This run uses the ASAP7 PDK with modified .lib files. The gates' delay, capacitance and power values were changed, so the results differ from those of the original ASAP7. The other PDK files (.lef, .gds, wire RC) are unchanged.

[config.mk]
export PLATFORM = asap7
export DESIGN_NAME = seg7_scan_driver
export DESIGN_NICKNAME = d
export VERILOG_FILES = /design/src/rtl/seg7_pkg.sv /design/src/rtl/bcd_to_seg7.sv /design/src/rtl/seg7_scan_driver.sv
export SDC_FILE = /design/constraint.sdc
export NUM_CORES = 1
export LEC_CHECK = 0
export ABC_AREA = 1
export BUFFER_PORTS_ARGS = -buffer_cell BUFx3_ASAP7_75t_R
export CAP_MARGIN = 20
export CORE_MARGIN = 3
export CORE_UTILIZATION = 60
export CORNER = TC
export CTS_CLUSTER_DIAMETER = 5
export DETAILED_ROUTE_END_ITERATION = 12
export MAX_ROUTING_LAYER = M5
export PLACE_DENSITY_LB_ADDON = 0.2
export SLEW_MARGIN = 10
export SYNTH_ARGS = -nofsm -noshare
export SYNTH_HDL_FRONTEND = slang
export SYNTH_SLANG_ARGS = --single-unit
export TC_NLDM_LIB_FILES = /design/modified/asap7sc7p5t_AO_RVT_TT_nldm_211120.lib /design/modified/asap7sc7p5t_INVBUF_RVT_TT_nldm_220122.lib /design/modified/asap7sc7p5t_OA_RVT_TT_nldm_211120.lib /design/modified/asap7sc7p5t_SIMPLE_RVT_TT_nldm_211120.lib /design/modified/asap7sc7p5t_SEQ_RVT_TT_nldm_220123.lib
[constraint.sdc]
# times in ps, capacitances in fF
create_clock -name clk -period 409 [get_ports clk]
set_input_delay 40.9 -clock clk [delete_from_list [all_inputs] [get_ports clk]]
set_output_delay 40.9 -clock clk [all_outputs]
set_load 5 [all_outputs]
[src/rtl/seg7_pkg.sv]
// Shared types and constants for the 2-digit 7-segment scan driver.
// Segment patterns are active-low, ordered {g,f,e,d,c,b,a}.
package seg7_pkg;

  typedef enum logic [1:0] {
    UNITS = 2'd0,
    GAP_T = 2'd1,
    TENS  = 2'd2,
    GAP_U = 2'd3
  } scan_state_t;

  localparam logic [6:0] SEG_OFF  = 7'h7F;
  localparam logic [6:0] SEG_DASH = 7'b0111111;

  localparam logic [1:0] AN_OFF   = 2'b11;
  localparam logic [1:0] AN_UNITS = 2'b10;
  localparam logic [1:0] AN_TENS  = 2'b01;

  // Entry 15 first; codes 10-15 are not BCD and render as a dash.
  localparam logic [15:0][6:0] SEG_TABLE = {
    SEG_DASH, SEG_DASH, SEG_DASH, SEG_DASH, SEG_DASH, SEG_DASH,
    7'b0010000,  // 9
    7'b0000000,  // 8
    7'b1111000,  // 7
    7'b0000010,  // 6
    7'b0010010,  // 5
    7'b0011001,  // 4
    7'b0110000,  // 3
    7'b0100100,  // 2
    7'b1111001,  // 1
    7'b1000000   // 0
  };

  function automatic logic [6:0] seg_pattern(input logic [3:0] code);
    return SEG_TABLE[code];
  endfunction

endpackage

[src/rtl/bcd_to_seg7.sv]
// Combinational 4-bit code to active-low 7-segment pattern lookup.
module bcd_to_seg7
  import seg7_pkg::*;
(
  input  logic [3:0] code,
  output logic [6:0] pattern
);

  assign pattern = seg_pattern(code);

endmodule

[src/rtl/seg7_scan_driver.sv]
// Two-digit common-anode 7-segment scanner with anti-ghost gap cycles,
// leading-zero blanking and busy tracking. Optional blinking: SEG7_BLINK_EN.
module seg7_scan_driver
  import seg7_pkg::*;
#(
  parameter int PRESCALE  = 50000,
  parameter int BLINK_DIV = 64
) (
  input  logic       clk,
  input  logic       rst,
  input  logic       load,
  input  logic [3:0] units,
  input  logic [3:0] tens,
  input  logic       blink,
  output logic [6:0] seg,
  output logic [1:0] an,
  output logic       busy
);

  localparam int CNT_W = (PRESCALE > 2) ? $clog2(PRESCALE) : 1;
  localparam logic [CNT_W-1:0] CNT_LAST = CNT_W'(PRESCALE - 1);

  scan_state_t state_reg, state_next;
  logic [CNT_W-1:0] cnt_reg, cnt_next;
  logic [6:0] seg_reg, seg_next;
  logic [1:0] an_reg, an_next;
  logic busy_reg, clean_reg, units_done_reg;
  logic in_gap, tick, suppress;

  logic [3:0] digit_in   [2];
  logic [6:0] digit_pat  [2];
  logic       digit_zero [2];

  assign digit_in[0] = units;
  assign digit_in[1] = tens;

  assign in_gap = (state_reg == GAP_T) || (state_reg == GAP_U);
  assign tick   = !in_gap && (cnt_reg == CNT_LAST);

  // Index 0 is the units digit, index 1 the tens digit.
  generate
    for (genvar gi = 0; gi < 2; gi++) begin : g_digit
      logic [3:0] digit_reg;

      always_ff @(posedge clk or posedge rst) begin
        if (rst) begin
          digit_reg <= 4'd0;
        end else if (load) begin
          digit_reg <= digit_in[gi];
        end
      end

      bcd_to_seg7 u_dec (
        .code    (digit_reg),
        .pattern (digit_pat[gi])
      );

      assign digit_zero[gi] = (digit_reg == 4'd0);
    end
  endgenerate

`ifdef SEG7_BLINK_EN
  localparam int BDIV_W = (BLINK_DIV > 2) ? $clog2(BLINK_DIV) : 1;
  localparam logic [BDIV_W-1:0] BDIV_LAST = BDIV_W'(BLINK_DIV - 1);

  logic [BDIV_W-1:0] bcnt_reg;
  logic              phase_reg;

  always_ff @(posedge clk or posedge rst) begin
    if (rst) begin
      bcnt_reg  <= '0;
      phase_reg <= 1'b0;
    end else if (tick) begin
      if (bcnt_reg == BDIV_LAST) begin
        bcnt_reg  <= '0;
        phase_reg <= ~phase_reg;
      end else begin
        bcnt_reg <= bcnt_reg + 1'b1;
      end
    end
  end

  assign suppress = blink & phase_reg;
`else
  logic [31:0] unused_blink_cfg;
  assign unused_blink_cfg = {blink, 31'(BLINK_DIV)};
  assign suppress = 1'b0;
`endif

  // Dwell counter is held at zero through the gap so each dwell starts fresh.
  always_comb begin
    cnt_next = cnt_reg + 1'b1;
    if (in_gap || tick) begin
      cnt_next = '0;
    end
  end

  always_comb begin
    state_next = state_reg;
    an_next    = AN_OFF;
    seg_next   = SEG_OFF;

    case (state_reg)
      UNITS:   if (tick) state_next = GAP_T;
      GAP_T:   state_next = TENS;
      TENS:    if (tick) state_next = GAP_U;
      GAP_U:   state_next = UNITS;
      default: state_next = UNITS;
    endcase

    case (state_next)
      UNITS: begin
        an_next  = AN_UNITS;
        seg_next = digit_pat[0];
      end
      TENS: begin
        an_next  = AN_TENS;
        seg_next = digit_zero[1] ? SEG_OFF : digit_pat[1];
      end
      default: begin
        an_next  = AN_OFF;
        seg_next = SEG_OFF;
      end
    endcase

    if (suppress) begin
      seg_next = SEG_OFF;
    end
  end

  always_ff @(posedge clk or posedge rst) begin
    if (rst) begin
      state_reg <= UNITS;
      cnt_reg   <= '0;
      seg_reg   <= SEG_OFF;
      an_reg    <= AN_OFF;
    end else begin
      state_reg <= state_next;
      cnt_reg   <= cnt_next;
      seg_reg   <= seg_next;
      an_reg    <= an_next;
    end
  end

  // clean_reg: the current dwell has shown only the latest loaded value
  // from its first cycle. A load on the dwell-entry edge spoils that dwell.
  always_ff @(posedge clk or posedge rst) begin
    if (rst) begin
      busy_reg       <= 1'b0;
      clean_reg      <= 1'b0;
      units_done_reg <= 1'b0;
    end else if (load) begin
      busy_reg       <= 1'b1;
      clean_reg      <= 1'b0;
      units_done_reg <= 1'b0;
    end else begin
      if (in_gap) begin
        clean_reg <= 1'b1;
      end
      if ((state_reg == UNITS) && tick && clean_reg) begin
        units_done_reg <= 1'b1;
      end
      if ((state_reg == TENS) && tick && clean_reg && units_done_reg) begin
        busy_reg <= 1'b0;
      end
    end
  end

  assign seg  = seg_reg;
  assign an   = an_reg;
  assign busy = busy_reg;

endmodule

[asap7_excerpts/config.mk]
# Some lines of asap7/config.mk
# A value set with ?= is a default, which the design's own settings replace.
export DONT_USE_CELLS          = *x1p*_ASAP7* *xp*_ASAP7*
export DONT_USE_CELLS          += SDF* ICG*
export MIN_ROUTING_LAYER       ?= M2
export MIN_CLK_ROUTING_LAYER   ?= M4
export MAX_ROUTING_LAYER       ?= M7
[asap7_excerpts/tech.lef]
# Some lines of asap7/lef/asap7_tech_1x_201209.lef
LAYER M1
  TYPE ROUTING ;
  DIRECTION VERTICAL ;
  PITCH 0.036 ;
  WIDTH 0.018 ;
END M1
LAYER M2
  TYPE ROUTING ;
  DIRECTION HORIZONTAL ;
  WIDTH 0.018 ;
  PITCH 0.045 0.036 ;
END M2
LAYER M3
  TYPE ROUTING ;
  DIRECTION VERTICAL ;
  PITCH 0.036 ;
  WIDTH 0.018 ;
END M3
LAYER M4
  TYPE ROUTING ;
  DIRECTION HORIZONTAL ;
  PITCH 0.048 ;
  WIDTH 0.024 ;
END M4
LAYER M5
  TYPE ROUTING ;
  DIRECTION VERTICAL ;
  PITCH 0.048 ;
  WIDTH 0.024 ;
END M5
LAYER M6
  TYPE ROUTING ;
  DIRECTION HORIZONTAL ;
  PITCH 0.064 ;
  WIDTH 0.032 ;
END M6
LAYER M7
  TYPE ROUTING ;
  DIRECTION VERTICAL ;
  PITCH 0.064 ;
  WIDTH 0.032 ;
  TYPE ROUTING ;
  DIRECTION VERTICAL ;
END M7
# Some lines of asap7/lef/asap7sc7p5t_28_R_1x_220121a.lef
SITE asap7sc7p5t
  CLASS CORE ;
  SIZE 0.054 BY 0.270 ;
END asap7sc7p5t
[asap7_excerpts/setRC.tcl]
# Some lines of asap7/setRC.tcl
# Resistance in kohm and capacitance in fF, per um of wire. Final timing uses extracted values instead.
set_layer_rc -layer M2 -resistance 4.62311E-02 -capacitance 1.84542E-01
set_layer_rc -layer M3 -resistance 3.63251E-02 -capacitance 1.53955E-01
set_layer_rc -layer M4 -resistance 2.03083E-02 -capacitance 1.89434E-01
set_layer_rc -layer M5 -resistance 1.93005E-02 -capacitance 1.71593E-01
set_layer_rc -layer M6 -resistance 1.18619E-02 -capacitance 1.76146E-01
set_layer_rc -layer M7 -resistance 1.25311E-02 -capacitance 1.47030E-01
set_wire_rc -signal -resistance 3.23151E-02 -capacitance 1.73323E-01
set_wire_rc -clock -resistance 5.13971E-02 -capacitance 1.44549E-01
[asap7_excerpts/modified/cells.lib]
/* modified .lib (not the original values) */
/* An excerpt, not the whole library; the values are the modified ones that the flow read. Cells:
   for some kinds of gate, the type with the most instances after synthesis (run 1). It also covers
   part of the worst setup path after layout (run 1). Some of that path's arcs have their delay
   table, with only the index points near the path's slews and loads. Further tables are examples,
   with their first few index points only. Units and nominal conditions, the same in each file, are
   given once. Other cells, attributes and tables are omitted. */
/* /design/modified/asap7sc7p5t_AO_RVT_TT_nldm_211120.lib (modified) */
library (asap7sc7p5t_AO_RVT_TT_nldm_211120) {
  delay_model : table_lookup;
  capacitive_load_unit (1,ff);
  leakage_power_unit : "1pW";
  time_unit : "1ps";
  voltage_unit : "1V";
  nom_voltage : 0.7;
  lu_table_template (delay_template_7x7_x1) {
    variable_1 : input_net_transition;
    variable_2 : total_output_net_capacitance;
  }
  power_lut_template (power_template_7x7_x1) {
    variable_1 : input_transition_time;
    variable_2 : total_output_net_capacitance;
  }
  cell (AO21x1_ASAP7_75t_R) {
    area : 0.08748;
    leakage_power () {
      value : 101.92;
    }
    pin (Y) {
      direction : output;
      function : "(A1 * A2) + (B)";
      max_capacitance : 46.08;
      internal_power () {
        related_pin : "B";
        when : "(!A1 * !A2)";
        rise_power (power_template_7x7_x1) {
          index_1 ("5, 10");
          index_2 ("0.72, 1.44");
          values ( \
            "0.0889434, 0.0925109", \
            "0.0852826, 0.0886486" \
          );
        }
      }
    }
    pin (A1) {
      direction : input;
      capacitance : 0.572706;
      rise_capacitance : 0.572706;
      fall_capacitance : 0.563903;
    }
    pin (A2) {
      direction : input;
      capacitance : 0.587121;
      rise_capacitance : 0.587121;
      fall_capacitance : 0.586698;
    }
    pin (B) {
      direction : input;
      capacitance : 0.587859;
      rise_capacitance : 0.581445;
      fall_capacitance : 0.587859;
    }
  }
  cell (AO21x2_ASAP7_75t_R) {
    area : 0.10206;
    pin (Y) {
      direction : output;
      function : "(A1 * A2) + (B)";
      max_capacitance : 92.16;
      timing () {
        related_pin : "A1";
        timing_sense : positive_unate;
        timing_type : combinational;
        cell_fall (delay_template_7x7_x1) {
          index_1 ("10, 20, 40");
          index_2 ("5.76, 11.52, 23.04, 46.08");
          values ( \
            "22.6971, 29.2531, 41.6298, 66.0023", \
            "24.836, 31.3964, 43.775, 68.1499", \
            "28.8705, 35.4606, 47.8217, 72.2027" \
          );
        }
      }
    }
    pin (A1) {
      direction : input;
      capacitance : 0.573029;
      rise_capacitance : 0.573029;
      fall_capacitance : 0.565229;
    }
    pin (A2) {
      direction : input;
      capacitance : 0.588954;
      rise_capacitance : 0.588954;
      fall_capacitance : 0.58854;
    }
    pin (B) {
      direction : input;
      capacitance : 0.589619;
      rise_capacitance : 0.582162;
      fall_capacitance : 0.589619;
    }
  }
}
/* /design/modified/asap7sc7p5t_INVBUF_RVT_TT_nldm_220122.lib (modified) */
library (asap7sc7p5t_INVBUF_RVT_TT_nldm_211120) {
  lu_table_template (delay_template_7x7_x1) {
    variable_1 : input_net_transition;
    variable_2 : total_output_net_capacitance;
  }
  cell (BUFx2_ASAP7_75t_R) {
    area : 0.0729;
    leakage_power () {
      value : 111.869;
    }
    pin (Y) {
      direction : output;
      function : "A";
      max_capacitance : 92.16;
      timing () {
        related_pin : "A";
        timing_sense : positive_unate;
        timing_type : combinational;
        cell_rise (delay_template_7x7_x1) {
          index_1 ("5, 10");
          index_2 ("1.44, 2.88, 5.76");
          values ( \
            "14.911, 17.8304, 23.0911", \
            "16.4762, 19.3343, 24.6914" \
          );
        }
      }
    }
    pin (A) {
      direction : input;
      capacitance : 0.598392;
      rise_capacitance : 0.598392;
      fall_capacitance : 0.598338;
    }
  }
  cell (INVx11_ASAP7_75t_R) {
    area : 0.18954;
    pin (Y) {
      direction : output;
      function : "!A";
      max_capacitance : 368.64;
      timing () {
        related_pin : "A";
        timing_sense : negative_unate;
        timing_type : combinational;
        cell_rise (delay_template_7x7_x1) {
          index_1 ("20, 40");
          index_2 ("11.52, 23.04");
          values ( \
            "12.5888, 17.0539", \
            "16.7982, 22.8047" \
          );
        }
      }
    }
    pin (A) {
      direction : input;
      capacitance : 7.47274;
      rise_capacitance : 7.47274;
      fall_capacitance : 7.46427;
    }
  }
  cell (INVx1_ASAP7_75t_R) {
    area : 0.04374;
    leakage_power () {
      value : 59.8558;
    }
    pin (Y) {
      direction : output;
      function : "!A";
      max_capacitance : 46.08;
    }
    pin (A) {
      direction : input;
      capacitance : 0.731515;
      rise_capacitance : 0.731515;
      fall_capacitance : 0.731183;
    }
  }
}
/* /design/modified/asap7sc7p5t_OA_RVT_TT_nldm_211120.lib (modified) */
library (asap7sc7p5t_OA_RVT_TT_nldm_211120) {
  lu_table_template (delay_template_7x7_x1) {
    variable_1 : input_net_transition;
    variable_2 : total_output_net_capacitance;
  }
  cell (OAI21x1_ASAP7_75t_R) {
    area : 0.11664;
    leakage_power () {
      value : 163.899;
    }
    pin (Y) {
      direction : output;
      function : "(!A1 * !A2) + (!B)";
      max_capacitance : 46.08;
      timing () {
        related_pin : "A1";
        timing_sense : negative_unate;
        timing_type : combinational;
        cell_rise (delay_template_7x7_x1) {
          index_1 ("5, 10");
          index_2 ("0.72, 1.44, 2.88");
          values ( \
            "6.71554, 8.56791, 12.2442", \
            "7.70159, 9.57255, 13.272" \
          );
        }
      }
    }
    pin (A1) {
      direction : input;
      capacitance : 1.02341;
      rise_capacitance : 1.02341;
      fall_capacitance : 1.00929;
    }
    pin (A2) {
      direction : input;
      capacitance : 0.876297;
      rise_capacitance : 0.876297;
      fall_capacitance : 0.876228;
    }
    pin (B) {
      direction : input;
      capacitance : 1.15063;
      rise_capacitance : 1.14867;
      fall_capacitance : 1.15063;
    }
  }
}
/* /design/modified/asap7sc7p5t_SIMPLE_RVT_TT_nldm_211120.lib (modified) */
library (asap7sc7p5t_SIMPLE_RVT_TT_nldm_211120) {
  lu_table_template (delay_template_7x7_x1) {
    variable_1 : input_net_transition;
    variable_2 : total_output_net_capacitance;
  }
  power_lut_template (power_template_7x7_x1) {
    variable_1 : input_transition_time;
    variable_2 : total_output_net_capacitance;
  }
  cell (AND2x2_ASAP7_75t_R) {
    area : 0.08748;
    leakage_power () {
      value : 151.284;
    }
    pin (Y) {
      direction : output;
      function : "(A * B)";
      max_capacitance : 92.16;
    }
    pin (A) {
      direction : input;
      capacitance : 0.45916;
      rise_capacitance : 0.45916;
      fall_capacitance : 0.446598;
    }
    pin (B) {
      direction : input;
      capacitance : 0.500006;
      rise_capacitance : 0.499724;
      fall_capacitance : 0.500006;
    }
  }
  cell (AND2x4_ASAP7_75t_R) {
    area : 0.1458;
    pin (Y) {
      direction : output;
      function : "(A * B)";
      max_capacitance : 184.32;
      timing () {
        related_pin : "B";
        timing_sense : positive_unate;
        timing_type : combinational;
        cell_fall (delay_template_7x7_x1) {
          index_1 ("20, 40, 80");
          index_2 ("2.88, 5.76");
          values ( \
            "18.6324, 21.0488", \
            "23.6295, 26.096", \
            "30.581, 33.2701" \
          );
        }
      }
    }
    pin (A) {
      direction : input;
      capacitance : 0.971679;
      rise_capacitance : 0.971679;
      fall_capacitance : 0.950133;
    }
    pin (B) {
      direction : input;
      capacitance : 0.937096;
      rise_capacitance : 0.936177;
      fall_capacitance : 0.937096;
    }
  }
  cell (NAND2x1_ASAP7_75t_R) {
    area : 0.08748;
    leakage_power () {
      value : 128.642;
    }
    pin (Y) {
      direction : output;
      function : "(!A) + (!B)";
      max_capacitance : 46.08;
    }
    pin (A) {
      direction : input;
      capacitance : 1.22783;
      rise_capacitance : 1.22783;
      fall_capacitance : 1.18292;
    }
    pin (B) {
      direction : input;
      capacitance : 1.22801;
      rise_capacitance : 1.22617;
      fall_capacitance : 1.22801;
    }
  }
  cell (NAND2x2_ASAP7_75t_R) {
    area : 0.1458;
    pin (Y) {
      direction : output;
      function : "(!A) + (!B)";
      max_capacitance : 92.16;
      timing () {
        related_pin : "A";
        timing_sense : negative_unate;
        timing_type : combinational;
        cell_rise (delay_template_7x7_x1) {
          index_1 ("5, 10");
          index_2 ("1.44, 2.88, 5.76");
          values ( \
            "6.49404, 8.40678, 12.0075", \
            "7.56095, 9.44761, 13.1607" \
          );
        }
      }
    }
    pin (A) {
      direction : input;
      capacitance : 2.38334;
      rise_capacitance : 2.38334;
      fall_capacitance : 2.29095;
    }
    pin (B) {
      direction : input;
      capacitance : 2.529;
      rise_capacitance : 2.52729;
      fall_capacitance : 2.529;
    }
  }
  cell (NOR2x1_ASAP7_75t_R) {
    area : 0.08748;
    leakage_power () {
      value : 60.7265;
    }
    pin (Y) {
      direction : output;
      function : "(!A * !B)";
      max_capacitance : 46.08;
      timing () {
        related_pin : "B";
        timing_sense : negative_unate;
        timing_type : combinational;
        cell_fall (delay_template_7x7_x1) {
          index_1 ("5, 10, 20");
          index_2 ("1.44, 2.88");
          values ( \
            "5.96034, 8.82354", \
            "6.92502, 9.86688", \
            "8.90046, 11.9202" \
          );
        }
      }
      internal_power () {
        related_pin : "B";
        rise_power (power_template_7x7_x1) {
          index_1 ("5, 10");
          index_2 ("0.72, 1.44");
          values ( \
            "0.189307, 0.193017", \
            "0.183305, 0.189014" \
          );
        }
      }
    }
    pin (A) {
      direction : input;
      capacitance : 1.19162;
      rise_capacitance : 1.14685;
      fall_capacitance : 1.19162;
    }
    pin (B) {
      direction : input;
      capacitance : 1.21044;
      rise_capacitance : 1.21044;
      fall_capacitance : 1.2075;
    }
  }
  cell (OR2x4_ASAP7_75t_R) {
    area : 0.11664;
    leakage_power () {
      value : 236.844;
    }
    pin (Y) {
      direction : output;
      function : "(A) + (B)";
      max_capacitance : 184.32;
      timing () {
        related_pin : "A";
        timing_sense : positive_unate;
        timing_type : combinational;
        cell_rise (delay_template_7x7_x1) {
          index_1 ("5, 10, 20");
          index_2 ("2.88, 5.76, 11.52");
          values ( \
            "26.1175, 30.1334, 36.9753", \
            "27.8869, 31.9269, 38.7608", \
            "31.5923, 35.6071, 42.444" \
          );
        }
      }
    }
    pin (A) {
      direction : input;
      capacitance : 0.601452;
      rise_capacitance : 0.586923;
      fall_capacitance : 0.601452;
    }
    pin (B) {
      direction : input;
      capacitance : 0.618744;
      rise_capacitance : 0.618744;
      fall_capacitance : 0.618487;
    }
  }
  cell (TIEHIx1_ASAP7_75t_R) {
    area : 0.04374;
    leakage_power () {
      value : 1.2188;
    }
    pin (H) {
      direction : output;
      function : "1";
    }
  }
  cell (XNOR2x2_ASAP7_75t_R) {
    area : 0.16038;
    leakage_power () {
      value : 314.594;
    }
    pin (Y) {
      direction : output;
      function : "(A * B) + (!A * !B)";
      max_capacitance : 92.16;
      timing () {
        related_pin : "A";
        timing_sense : positive_unate;
        timing_type : combinational;
        when : "B";
        cell_rise (delay_template_7x7_x1) {
          index_1 ("5, 10, 20");
          index_2 ("1.44, 2.88");
          values ( \
            "14.0768, 16.4524", \
            "14.819, 17.1943", \
            "16.2641, 18.6316" \
          );
        }
      }
    }
    pin (A) {
      direction : input;
      capacitance : 1.22555;
      rise_capacitance : 1.22018;
      fall_capacitance : 1.22555;
    }
    pin (B) {
      direction : input;
      capacitance : 1.18484;
      rise_capacitance : 1.18484;
      fall_capacitance : 1.05307;
    }
  }
}
/* /design/modified/asap7sc7p5t_SEQ_RVT_TT_nldm_220123.lib (modified) */
library (asap7sc7p5t_SEQ_RVT_TT_nldm_220123) {
  lu_table_template (delay_template_7x7) {
    variable_1 : input_net_transition;
    variable_2 : total_output_net_capacitance;
  }
  power_lut_template (passive_power_template_7x1) {
    variable_1 : input_transition_time;
  }
  cell (DFFASRHQNx1_ASAP7_75t_R) {
    area : 0.37908;
    leakage_power () {
      value : 227.958;
    }
    pin (QN) {
      direction : output;
      function : "IQN";
      max_capacitance : 46.08;
      timing () {
        related_pin : "CLK";
        timing_sense : non_unate;
        timing_type : rising_edge;
        cell_fall (delay_template_7x7) {
          index_1 ("20, 40");
          index_2 ("2.88, 5.76");
          values ( \
            "51.3374, 60.8738", \
            "55.3615, 64.9007" \
          );
        }
      }
    }
    pin (CLK) {
      direction : input;
      capacitance : 0.564737;
      rise_capacitance : 0.564737;
      fall_capacitance : 0.562537;
      internal_power () {
        when : "(!D * !RESETN * !SETN * !QN)";
        rise_power (passive_power_template_7x1) {
          index_1 ("5, 10");
          values ( \
            "0.19225, 0.190158" \
          );
        }
      }
    }
    pin (D) {
      direction : input;
      capacitance : 0.685248;
      rise_capacitance : 0.685248;
      fall_capacitance : 0.681681;
    }
    pin (RESETN) {
      direction : input;
      capacitance : 0.902544;
      rise_capacitance : 0.902544;
      fall_capacitance : 0.899535;
    }
    pin (SETN) {
      direction : input;
      capacitance : 1.31693;
      rise_capacitance : 1.31423;
      fall_capacitance : 1.31693;
    }
    ff (IQN,IQNN) {
      clear : "!SETN";
      clocked_on : "CLK";
      next_state : "!D";
      preset : "!RESETN";
    }
  }
}
The following results are with the modified .lib, not the original.
* Use of the excerpt's cells after synthesis (run 1) *
cells by type
  cell                           number  area of all instances (sq um)
  DFFASRHQNx1                    38      14.405
  NOR2x1                         38      3.324
  INVx1                          32      1.400
  AO21x1                         17      1.487
  NAND2x1                        12      1.050
  AND2x2                         9       0.787
  OAI21x1                        8       0.933
  NAND2x2                        6       0.875
  BUFx2                          4       0.292
  XNOR2x2                        2       0.321
  AND2x4                         2       0.292
  INVx11                         1       0.190
  OR2x4                          1       0.117
  AO21x2                         1       0.102
  TIEHIx1                        1       0.044
  types not in the excerpt (21)  59      7.786
  total                          231     33.403

* Cell delays on the worst setup path of the routed design (run 1) *
With extracted wires. A load is pins plus wire; the timer also models wire resistance, so a delay can differ from the table's value at that load.

start of the path
  path type = flip-flop to flip-flop
  launch clock arrival = 47.3 ps

arc by arc
  cell         pins     edges       input wire delay (ps)  slew at the input (ps)  load (fF)  arc delay (ps)  arrival at the output (ps)
  DFFASRHQNx1  CLK->QN  rise->fall  0.0                    33.6                    4.92       60.5            107.8
  AND2x4       B->Y     fall->fall  0.6                    38.6                    3.03       23.3            131.8
  NAND2x2      A->Y     fall->rise  0.3                    8.6                     1.31       7.1             139.1
  NOR2x1       B->Y     rise->fall  0.1                    7.9                     1.99       7.5             146.7
  AO21x2       A1->Y    fall->fall  0.1                    11.5                    15.11      32.5            179.4
  INVx11       A->Y     fall->rise  1.0                    39.5                    11.79      16.5            196.9
  AND3x4       A->Y     rise->rise  0.6                    19.6                    0.95       21.1            218.6

at the end point
  data arrival time = 218.8 ps
  data required time = 444.2 ps
  slack = 225.5 ps

The following results are with the modified .lib, not the original.
==> summary.md, run 1 <==
| Metric | Value |
|---|---|
| Via/cell ratio | `5.48` |
| Total die area | `181 um^2` |
| Io pins | `22` |
| TNS Setup | `0 ps` |
| Yosys cell types | `36` |
| Rel. slew slack | `0.394` |
| Adder-cell share of the synthesized area | `0` |
| Hold Path Depth | `2` |
| Warnings from Yosys | `1` |
| Worst EP required | `444 ps` |
| #FFs+latches synth | `38` |
| Critical Path Fanout Max | `9` |
| XOR/XNOR share of the synthesized area | `0.0244` |
| # Post-CTS Setup Buffers | `0` |
| Routed Antenna Nets | `0` |
| CP Class | `flip-flop to flip-flop` |
| Top-area cell type share of the netlist area | `0.431` |
| Layout Nets | `302` |
| Asr flop ratio synth | `1.00` |
| Worst Setup End Kind | `flip-flop` |
| First-pass GRT wire length | `791 um` |
| Die Span Y | `13.5 um` |
| Largest net degree at the start of global routing | `39` |
| Final wirelength | `462 um` |
| RSZ-0062 raised after global routing | `no` |
| Critical Path AT | `219 ps` |
| Simple logic cell fraction of the synthesized area | `0.323` |
| Setup violators final | `0` |
| Filler cell count | `291` |
| Reg clk slew, reported paths | `34 ps` |
| Vias in the first global route | `1779` |
| Pwr Total | `0.168 mW` |
| Top cells by area, synth | `DFFASRHQNx1 43%, NOR2x1 10%, AO21x1 4.5%` |
| Starting Density | `0.643` |
| Mapped Cells | `231` |
| Post-route DRC violation count | `0` |
| Compound-Gate Fraction of Synth Area | `0.126` |
| CTS H-Tree Depth | `2` |
| Leakage Power | `26.4 nW` |
| Slew @ Worst Pin | `194 ps` |
| Max-slew violation count | `0` |
| DR WL/cell | `1.35 um` |
| Site Rows | `26` |
| Initial DRC Count | `58` |
| Status | `finished clean` |
| Hold Buf Count CTS | `0` |
| Total track usage | `0.0432` |
| Share of layout cells above drive strength 1 | `0.289` |
| Routed vias | `1878` |
| IR drop worst, VDD | `1330 uV` |
| R2r setup slk | `225 ps` |
| Global placement routability congestion | `0.549` |
| Grt ovf | `0` |
| PD cells | `4410 mW/mm^2` |
| Hpwl dp | `369 um` |
| Cell Area, Synth | `33.4 um^2` |
| TritonCTS clock tree | `done` |
| Seq/Total Area, Yosys | `0.431` |
| Tmin final | `184 ps` |
| CP startpoint kind | `flip-flop` |
| Ant diodes | `0` |
| Depth of the worst register-to-register path | `6` |
| Max reg flops | `16` |
| Clock sinks | `38` |
| TritonCTS buffer count | `5` |
| Syn avg cell area | `0.145 um^2` |
| Core Area | `51.9 um^2` |
| Clock Path Buffers | `2` |
| Layout area overhead | `14.3%` |
| Max Fclk | `5.45 GHz` |
| Worst skew pair latency | `48 ps` |
| Port Buf Inserts | `20` |
| Hold Fails Final Rpt | `0` |
| Post-CTS sizing | `0` |
| Die W | `13.5 um` |
| Worst min-delay path class | `primary input to flip-flop` |
| Worst Skew | `5.36 ps` |
| Most area-hungry cell type in the Yosys netlist | `DFFASRHQNx1` |
| CTS Root Buffer Type | `BUFx2` |
| Largest family of logic cells by synthesized area | `simple AND/OR/NAND/NOR gates` |
| DRT Pass-1 Iters | `2` |
| Top_reg_cell synth | `DFFASRHQNx1` |
| MaxCap Viol Count | `0` |
| Tcrit/Tclk final | `0.449` |
==> routing by layer <==
metal / vias up / GRT usage / wire length, um
M1: 792 / - / -
M2: 1016 / 0.0782 / 205
M3: 60 / 0.0549 / 195
M4: 10 / 0.0193 / 43
M5: 0 / 0.0111 / 17
M6: 0 / - / 0
M7: - / - / 0
==> critical path, stage by stage (launching register included) <==
cell	delay, ps
DFFASRHQNx1	60
AND2x4	23
NAND2x2	7
NOR2x1	8
AO21x2	33
INVx11	17
AND3x4	21
==> stage by stage <==
stage	instances	hold slack, ps	cell area (um^2)	util	setup slack, ps
global placement	329	39.1	37.0	0.713	233
finish	343	2.73	38.2	0.735	225
CTS	337	1.37	37.7	0.727	226
global route	343	0.0904	38.2	0.735	220
floorplan	268	37.8	35.0	-	200
detailed placement	329	39.7	37.0	0.713	232
==> cells by family after synthesis <==
| group | after synthesis |
|---|---|
| simple gates | 98 |
| xor+xnor | 5 |
| buf+inv | 48 |
| flops | 38 |
| compound gates | 41 |
| other cells | 1 |
==> path summary, 6_finish.rpt <==
path | start | end
min | units[3] | g_digit[0].digit_reg[3]$_DFFE_PP0P_
max reg2reg | cnt_reg[11]$_DFF_PP0_ | cnt_reg[4]$_DFF_PP0_
min reg2reg | busy$_DFFE_PP0P_ | busy$_DFFE_PP0P_
min in group asynchronous | rst | cnt_reg[2]$_DFF_PP0_
max | cnt_reg[11]$_DFF_PP0_ | cnt_reg[4]$_DFF_PP0_
max in group asynchronous | rst | seg[3]$_DFF_PP1_
==> cell type report <==
| type | instances | area [um^2] | area share |
|---|---|---|---|
| Clock buffer | 8 | 0.714 | 0.0187 |
| Multi-Input combinational cell | 144 | 15.8 | 0.414 |
| Timing Repair Buffer | 26 | 2.19 | 0.0573 |
| Tie cell | 38 | 1.66 | 0.0435 |
| Sequential cell | 38 | 14.4 | 0.377 |
| Tap cell | 52 | 1.52 | 0.0397 |
| Inverter | 37 | 1.88 | 0.0493 |
==> synthesized netlist by cell type, types with 5 or more instances <==
master and instances:
OA21x2 7, AO21x1 17, OAI21x1 8, NOR2x1 38
NAND2x2 6, NOR2x2 7, AND2x2 9, NAND2x1 12
DFFASRHQNx1 38, INVx1 32, AOI21x1 5, NOR3x1 9
==> where the power goes <==
group | total (mW) | switching, mW | leakage [nW] | internal (mW)
registers | 0.0648 | 0.00566 | 4.91 | 0.0591
logic | 0.0453 | 0.0289 | 20.9 | 0.0164
clock network | 0.0584 | 0.0390 | 0.615 | 0.0194
total | 0.168 | 0.0735 | 26.4 | 0.0949
==> placed cells by master, fill, tap and decap left out, types with 4 or more instances in the layout <==
master,netlist,final
NOR2x1,38,38
DFFASRHQNx1,38,38
TIEHIx1,1,38
INVx1,32,31
BUFx3,2,20
AO21x1,17,17
NAND2x1,12,12
BUFx2,4,11
AND2x2,9,9
NOR3x1,9,9
OAI21x1,8,8
NOR2x2,7,7
OA21x2,7,7
NAND2x2,6,6
AOI21x1,5,5
AND3x1,4,4
AND3x4,4,4
Note: power is estimated with default switching activity, not from simulation.
==> inputs of run 2 (changes only) <==
==> constraint.sdc (replaced) <==
# times in ps, capacitances in fF
create_clock -name clk -period 180 [get_ports clk]
set_input_delay 18 -clock clk [delete_from_list [all_inputs] [get_ports clk]]
set_output_delay 18 -clock clk [all_outputs]
set_load 5 [all_outputs]
The following results are with the modified .lib, not the original.
==> summary.md, run 2 (synthesized netlist as in run 1, its figures left out) <==
| Metric | Value |
|---|---|
| M3 Track Usage GR | `0.0624` |
| Worst Setup End Kind | `flip-flop` |
| Worst R2R End | `cnt_reg[1]$_DFF_PP0_` |
| Grt M2 use | `0.0845` |
| Commonest non-fill, non-tap cells in the layout | `38 x NOR2x1, 38 x DFFASRHQNx1, 38 x TIEHIx1, 33 x BUFx2, 31 x INVx1` |
| Grt ovf | `0` |
| TritonCTS buffer count | `5` |
| CP startpoint kind | `flip-flop` |
| Routed vias | `2039` |
| CTS H-Tree Depth | `2` |
| Worst min-delay path class | `primary input to async pin` |
| Max Fclk | `5.72 GHz` |
| Clock sinks | `38` |
| CP max-delay cell | `DFFASRHQNx1` |
| Worst setup path startpoint | `cnt_reg[4]$_DFF_PP0_` |
| Critical Path Fanout Max | `9` |
| TritonCTS clock tree | `done` |
| CTS Root Buffer Type | `BUFx2` |
| Worst Skew | `5.63 ps` |
| Io pins | `22` |
| PD cells | `9460 mW/mm^2` |
| Final wirelength | `514 um` |
| Pwr Total | `0.385 mW` |
| Share of layout cells above drive strength 1 | `0.359` |
| Buffers plus inverters on the worst setup path | `1` |
| Setup violators final | `0` |
| Leakage Power | `29.6 nW` |
| First-pass GRT wire length | `874 um` |
| Layout Nets | `334` |
| Setup ws final | `5.07 ps` |
| Depth of the worst register-to-register path | `6` |
| Tcrit/Tclk final | `0.972` |
| DR WL/cell | `1.37 um` |
| Final instance area | `40.7 um^2` |
| Post-CTS sizing | `0` |
| Critical path destination | `cnt_reg[1]$_DFF_PP0_` |
| Worst EP required | `216 ps` |
| Placed cells | `338` |
| Hpwl dp | `386 um` |
| Routed Antenna Nets | `0` |
| TNS Setup | `0 ps` |
| MaxCap Viol Count | `0` |
| R2r setup slk | `5 ps` |
| Gr busiest metal | `M2` |
| Critical Path AT | `211 ps` |
| Total track usage | `0.0470` |
| Global placement routability congestion | `0.566` |
| Via/cell ratio | `5.44` |
| DRT Pass-1 Iters | `2` |
| Post-route insts no fill | `375` |
| Starting Density | `0.643` |
| Total die area | `181 um^2` |
| Hold_ws | `4.39 ps` |
| Max reg flops | `16` |
| Dpl ws | `10.6 ps` |
| Initial DRC Count | `73` |
| Clock Path Buffers | `2` |
| Worst skew pair latency | `48 ps` |
| Filler cell count | `257` |
| Layout area overhead | `22.0%` |
| Hold Fails Final Rpt | `0` |
| M4 Track Usage GR | `0.0202` |
| Die W | `13.5 um` |
| Post-route DRC violation count | `0` |
| Core Area | `51.9 um^2` |
| Worst R2R Start | `cnt_reg[4]$_DFF_PP0_` |
| Slew @ Worst Pin | `63.2 ps` |
| Largest net degree at the start of global routing | `32` |
| IR drop worst, VDD | `3070 uV` |
| RSZ-0062 raised after global routing | `no` |
| Vias in the first global route | `1940` |
| Post-layout util | `0.784` |
| Ant diodes | `0` |
| CP Class | `flip-flop to flip-flop` |
| Status | `finished clean` |
| Port Buf Inserts | `20` |
| Die Span Y | `13.5 um` |
| Site Rows | `26` |
| Reg clk slew, reported paths | `35 ps` |
| Max-slew violation count | `0` |
| Top delay family on crit path | `simple AND/OR/NAND/NOR gates` |
| Worst-path cell chain | `AND2x4 -> NAND2x2 -> NOR2x1 -> AO21x2 -> INVx11 -> AND3x4` |
| CP peak stage delay | `58 ps` |
| Tmin final | `175 ps` |
| Rel. slew slack | `0.802` |
| DP Area | `37.9 um^2` |
| CP Depth | `6` |
==> run 2: report_power, final <==
part / total (mW) / switching (mW) / leakage [nW] / internal, mW
clock network: 0.125 / 0.0904 / 0.507 / 0.0345
registers: 0.146 / 0.0121 / 4.91 / 0.134
logic: 0.114 / 0.0701 / 24.2 / 0.0441
==> run 2: worst min-delay path by stage <==
stage | end | slack [ps] | depth (start not counted)
final | cnt_reg[1]$_DFF_PP0_ | 4 | 4
after global routing | units_done_reg$_DFFE_PP0P_ | 4 | 3
after CTS | units_done_reg$_DFFE_PP0P_ | 4 | 3
after detailed placement | cnt_reg[1]$_DFF_PP0_ | 30 | 2
after global placement | cnt_reg[1]$_DFF_PP0_ | 30 | 2
after floorplan | g_digit[1].digit_reg[1]$_DFFE_PP0P_ | 22 | 1
==> run 2: per-layer routing <==
metal	routed length (um)	part of all wire
M2	208	0.40
M3	230	0.45
M4	59	0.11
M5	15	0.029
M6	0	0
M7	0	0
==> run 2: timing repair <==
item / 4_1_cts / 5_1_grt
hold endpoints to repair: 16 / 0
setup endpoints to repair: 0 / 7
hold buffers: 27 / 0
setup buffers: 0 / 2
==> run 2: layout make-up <==
| type | count | area (um^2) | area share |
|---|---|---|---|
| Clock inverter | 1 | 0.0583 | 0.00143 |
| Inverter | 37 | 1.88 | 0.0462 |
| Tap cell | 52 | 1.52 | 0.0372 |
| Clock buffer | 7 | 0.554 | 0.0136 |
| Sequential cell | 38 | 14.4 | 0.354 |
| Tie cell | 38 | 1.66 | 0.0408 |
| Multi-Input combinational cell | 144 | 15.8 | 0.388 |
| Timing Repair Buffer | 58 | 4.86 | 0.119 |
==> run 2: tightest hold or removal path: cells and delay by family <==
kind	cells	cell delay (ps)
buffers and inverters	4	60
==> inputs of run 3 (changes only) <==
--- a/config.mk
+++ b/config.mk
@@ -14,7 +14,7 @@
 export CTS_CLUSTER_DIAMETER = 5
 export DETAILED_ROUTE_END_ITERATION = 12
 export MAX_ROUTING_LAYER = M5
-export PLACE_DENSITY_LB_ADDON = 0.2
+export PLACE_DENSITY = 0.82
 export SLEW_MARGIN = 10
 export SYNTH_ARGS = -nofsm -noshare
 export SYNTH_HDL_FRONTEND = slang
==> constraint.sdc (replaced) <==
# times in ps, capacitances in fF
create_clock -name clk -period 170 [get_ports clk]
set_input_delay 17 -clock clk [delete_from_list [all_inputs] [get_ports clk]]
set_output_delay 17 -clock clk [all_outputs]
set_load 5 [all_outputs]
The following results are with the modified .lib, not the original.
==> summary.md, run 3 (synthesized netlist as in run 1, its figures left out) <==
| Metric | Value |
|---|---|
| Max Fclk | `5.80 GHz` |
| Share of layout cells above drive strength 1 | `0.385` |
| Max reg flops | `16` |
| Die Span Y | `13.5 um` |
| DRT Pass-1 Iters | `4` |
| Hold_ws | `4.74 ps` |
| Max-slew violation count | `0` |
| Setup violators final | `2` |
| MaxCap Viol Count | `0` |
| Post-route DRC violation count | `0` |
| Core Area | `51.9 um^2` |
| WL M2 | `216 um` |
| Worst Setup End Kind | `flip-flop` |
| Commonest non-fill, non-tap cells in the layout | `40 x BUFx3, 38 x DFFASRHQNx1, 38 x TIEHIx1, 37 x NOR2x1, 32 x BUFx2` |
| TritonCTS clock tree | `done` |
| Worst skew pair latency | `50 ps` |
| Global placement routability congestion | `0.561` |
| Layout Nets | `346` |
| Total track usage | `0.0490` |
| RSZ-0062 raised after global routing | `yes` |
| CTS Root Buffer Type | `BUFx2` |
| DP Area | `38.4 um^2` |
| Post-route insts no fill | `387` |
| Site Rows | `26` |
| Worst R2R End | `cnt_reg[2]$_DFF_PP0_` |
| Worst Skew | `5.93 ps` |
| Pwr Total | `0.417 mW` |
| Critical Path AT | `209 ps` |
| Setup ws final | `-2.50 ps` |
| Vias in the first global route | `2032` |
| Ant diodes | `0` |
| Layout area overhead | `25.4%` |
| Placed cells | `344` |
| Largest net degree at the start of global routing | `31` |
| DR WL/cell | `1.38 um` |
| Reg clk slew, reported paths | `38 ps` |
| M4 wire length | `56 um` |
| Port Buf Inserts | `20` |
| CP startpoint kind | `flip-flop` |
| CTS H-Tree Depth | `2` |
| Total die area | `181 um^2` |
| First-pass GRT wire length | `896 um` |
| Rel. slew slack | `0.799` |
| M3 wire length | `247 um` |
| Worst EP required | `207 ps` |
| Clock Path Buffers | `2` |
| Hpwl dp | `400 um` |
| Routed vias | `2097` |
| Starting Density | `0.643` |
| Worst R2R Start | `cnt_reg[4]$_DFF_PP0_` |
| Leakage Power | `31.6 nW` |
| Depth of the worst register-to-register path | `6` |
| Slew @ Worst Pin | `64.2 ps` |
| Tmin final | `172 ps` |
| Grt ovf | `0` |
| IR drop worst, VDD | `3100 uV` |
| Via/cell ratio | `5.42` |
| Die W | `13.5 um` |
| CP Class | `flip-flop to flip-flop` |
| Most common cell after layout, fill and taps aside | `BUFx3` |
| PD cells | `9960 mW/mm^2` |
| Clock sinks | `38` |
| Status | `finished with violations` |
| Failing checks | `negative setup slack` |
| TritonCTS buffer count | `5` |
| Worst min-delay path class | `primary input to async pin` |
| Critical Path Fanout Max | `9` |
| Hold Fails Final Rpt | `0` |
| TNS Setup | `-4.93 ps` |
| Tcrit/Tclk final | `1.01` |
| Routed Antenna Nets | `0` |
| Final instance area | `41.9 um^2` |
| Initial DRC Count | `34` |
| R2r setup slk | `-2 ps` |
| Io pins | `22` |
| Final wirelength | `535 um` |
run 3: changes by cell type in the layout (fill, tap and decap cells not counted):
cell | before | now
INVx4 | 1 | 3
BUFx2 | 33 | 32
NOR2x1 | 38 | 37
BUFx3 | 28 | 40
INVx3 | 1 | 0
NOR2x2 | 7 | 8
run 3: cell type report:
class                      count  area, um^2
fill                         242        10.1
timing repair buffer          70        5.90
clock inverter                 2       0.146
multi-input combinational    144        15.9
tap                           52        1.52
tie                           38        1.66
sequential                    38        14.4
inverter                      37        1.90
clock buffer                   6       0.481
run 3: per-layer routing:
metal / global-route usage / vias to the layer above / part of all wire
M1: - / 879 / -
M2: 0.0827 / 1116 / 0.40
M3: 0.0707 / 88 / 0.46
M4: 0.0200 / 14 / 0.10
M5: 0.0103 / 0 / 0.028
M6: - / 0 / 0
M7: - / - / 0
run 3: critical path, stage by stage (launching register included):
cell	delay [ps]
DFFASRHQNx1	56
AND2x4	23
NAND2x2	6
NOR2x1	9
AO21x2	28
INVx11	14
AND3x4	20
run 3: report_power, final:
part           internal (mW)  switching (mW)  total, mW
registers              0.142          0.0122      0.154
logic                 0.0478          0.0754      0.123
clock network         0.0355           0.104      0.139
total                  0.225           0.191      0.417
run 3: stage by stage:
| stage | util | worst slack, ps |
|---|---|---|
| global placement | 0.739 | 4.67 |
| detailed placement | 0.739 | 2.20 |
| CTS | 0.800 | 0.0897 |
| global route | 0.806 | -7.10 |
| floorplan | - | 2.85 |
| finish | 0.806 | -2.50 |
run 3: worst max path at each step:
stage	endpoint	slack, ps	start	cells past startpoint
2_1_floorplan	cnt_reg[6]$_DFF_PP0_	3	cnt_reg[11]$_DFF_PP0_	7
3_3_place_gp	cnt_reg[1]$_DFF_PP0_	5	cnt_reg[7]$_DFF_PP0_	7
3_5_place_dp	cnt_reg[1]$_DFF_PP0_	2	cnt_reg[7]$_DFF_PP0_	7
4_1_cts	cnt_reg[1]$_DFF_PP0_	0.09	cnt_reg[7]$_DFF_PP0_	7
5_1_grt	cnt_reg[2]$_DFF_PP0_	-7	cnt_reg[7]$_DFF_PP0_	7
6_report	cnt_reg[2]$_DFF_PP0_	-2	cnt_reg[4]$_DFF_PP0_	6
run 3: timing repair:
action                     CTS  global route
hold endpoints to repair    17             0
resized for setup            0             2
pin swaps                    3             7
setup buffers                5             3
setup endpoints to repair   15            12
hold buffers                27             0
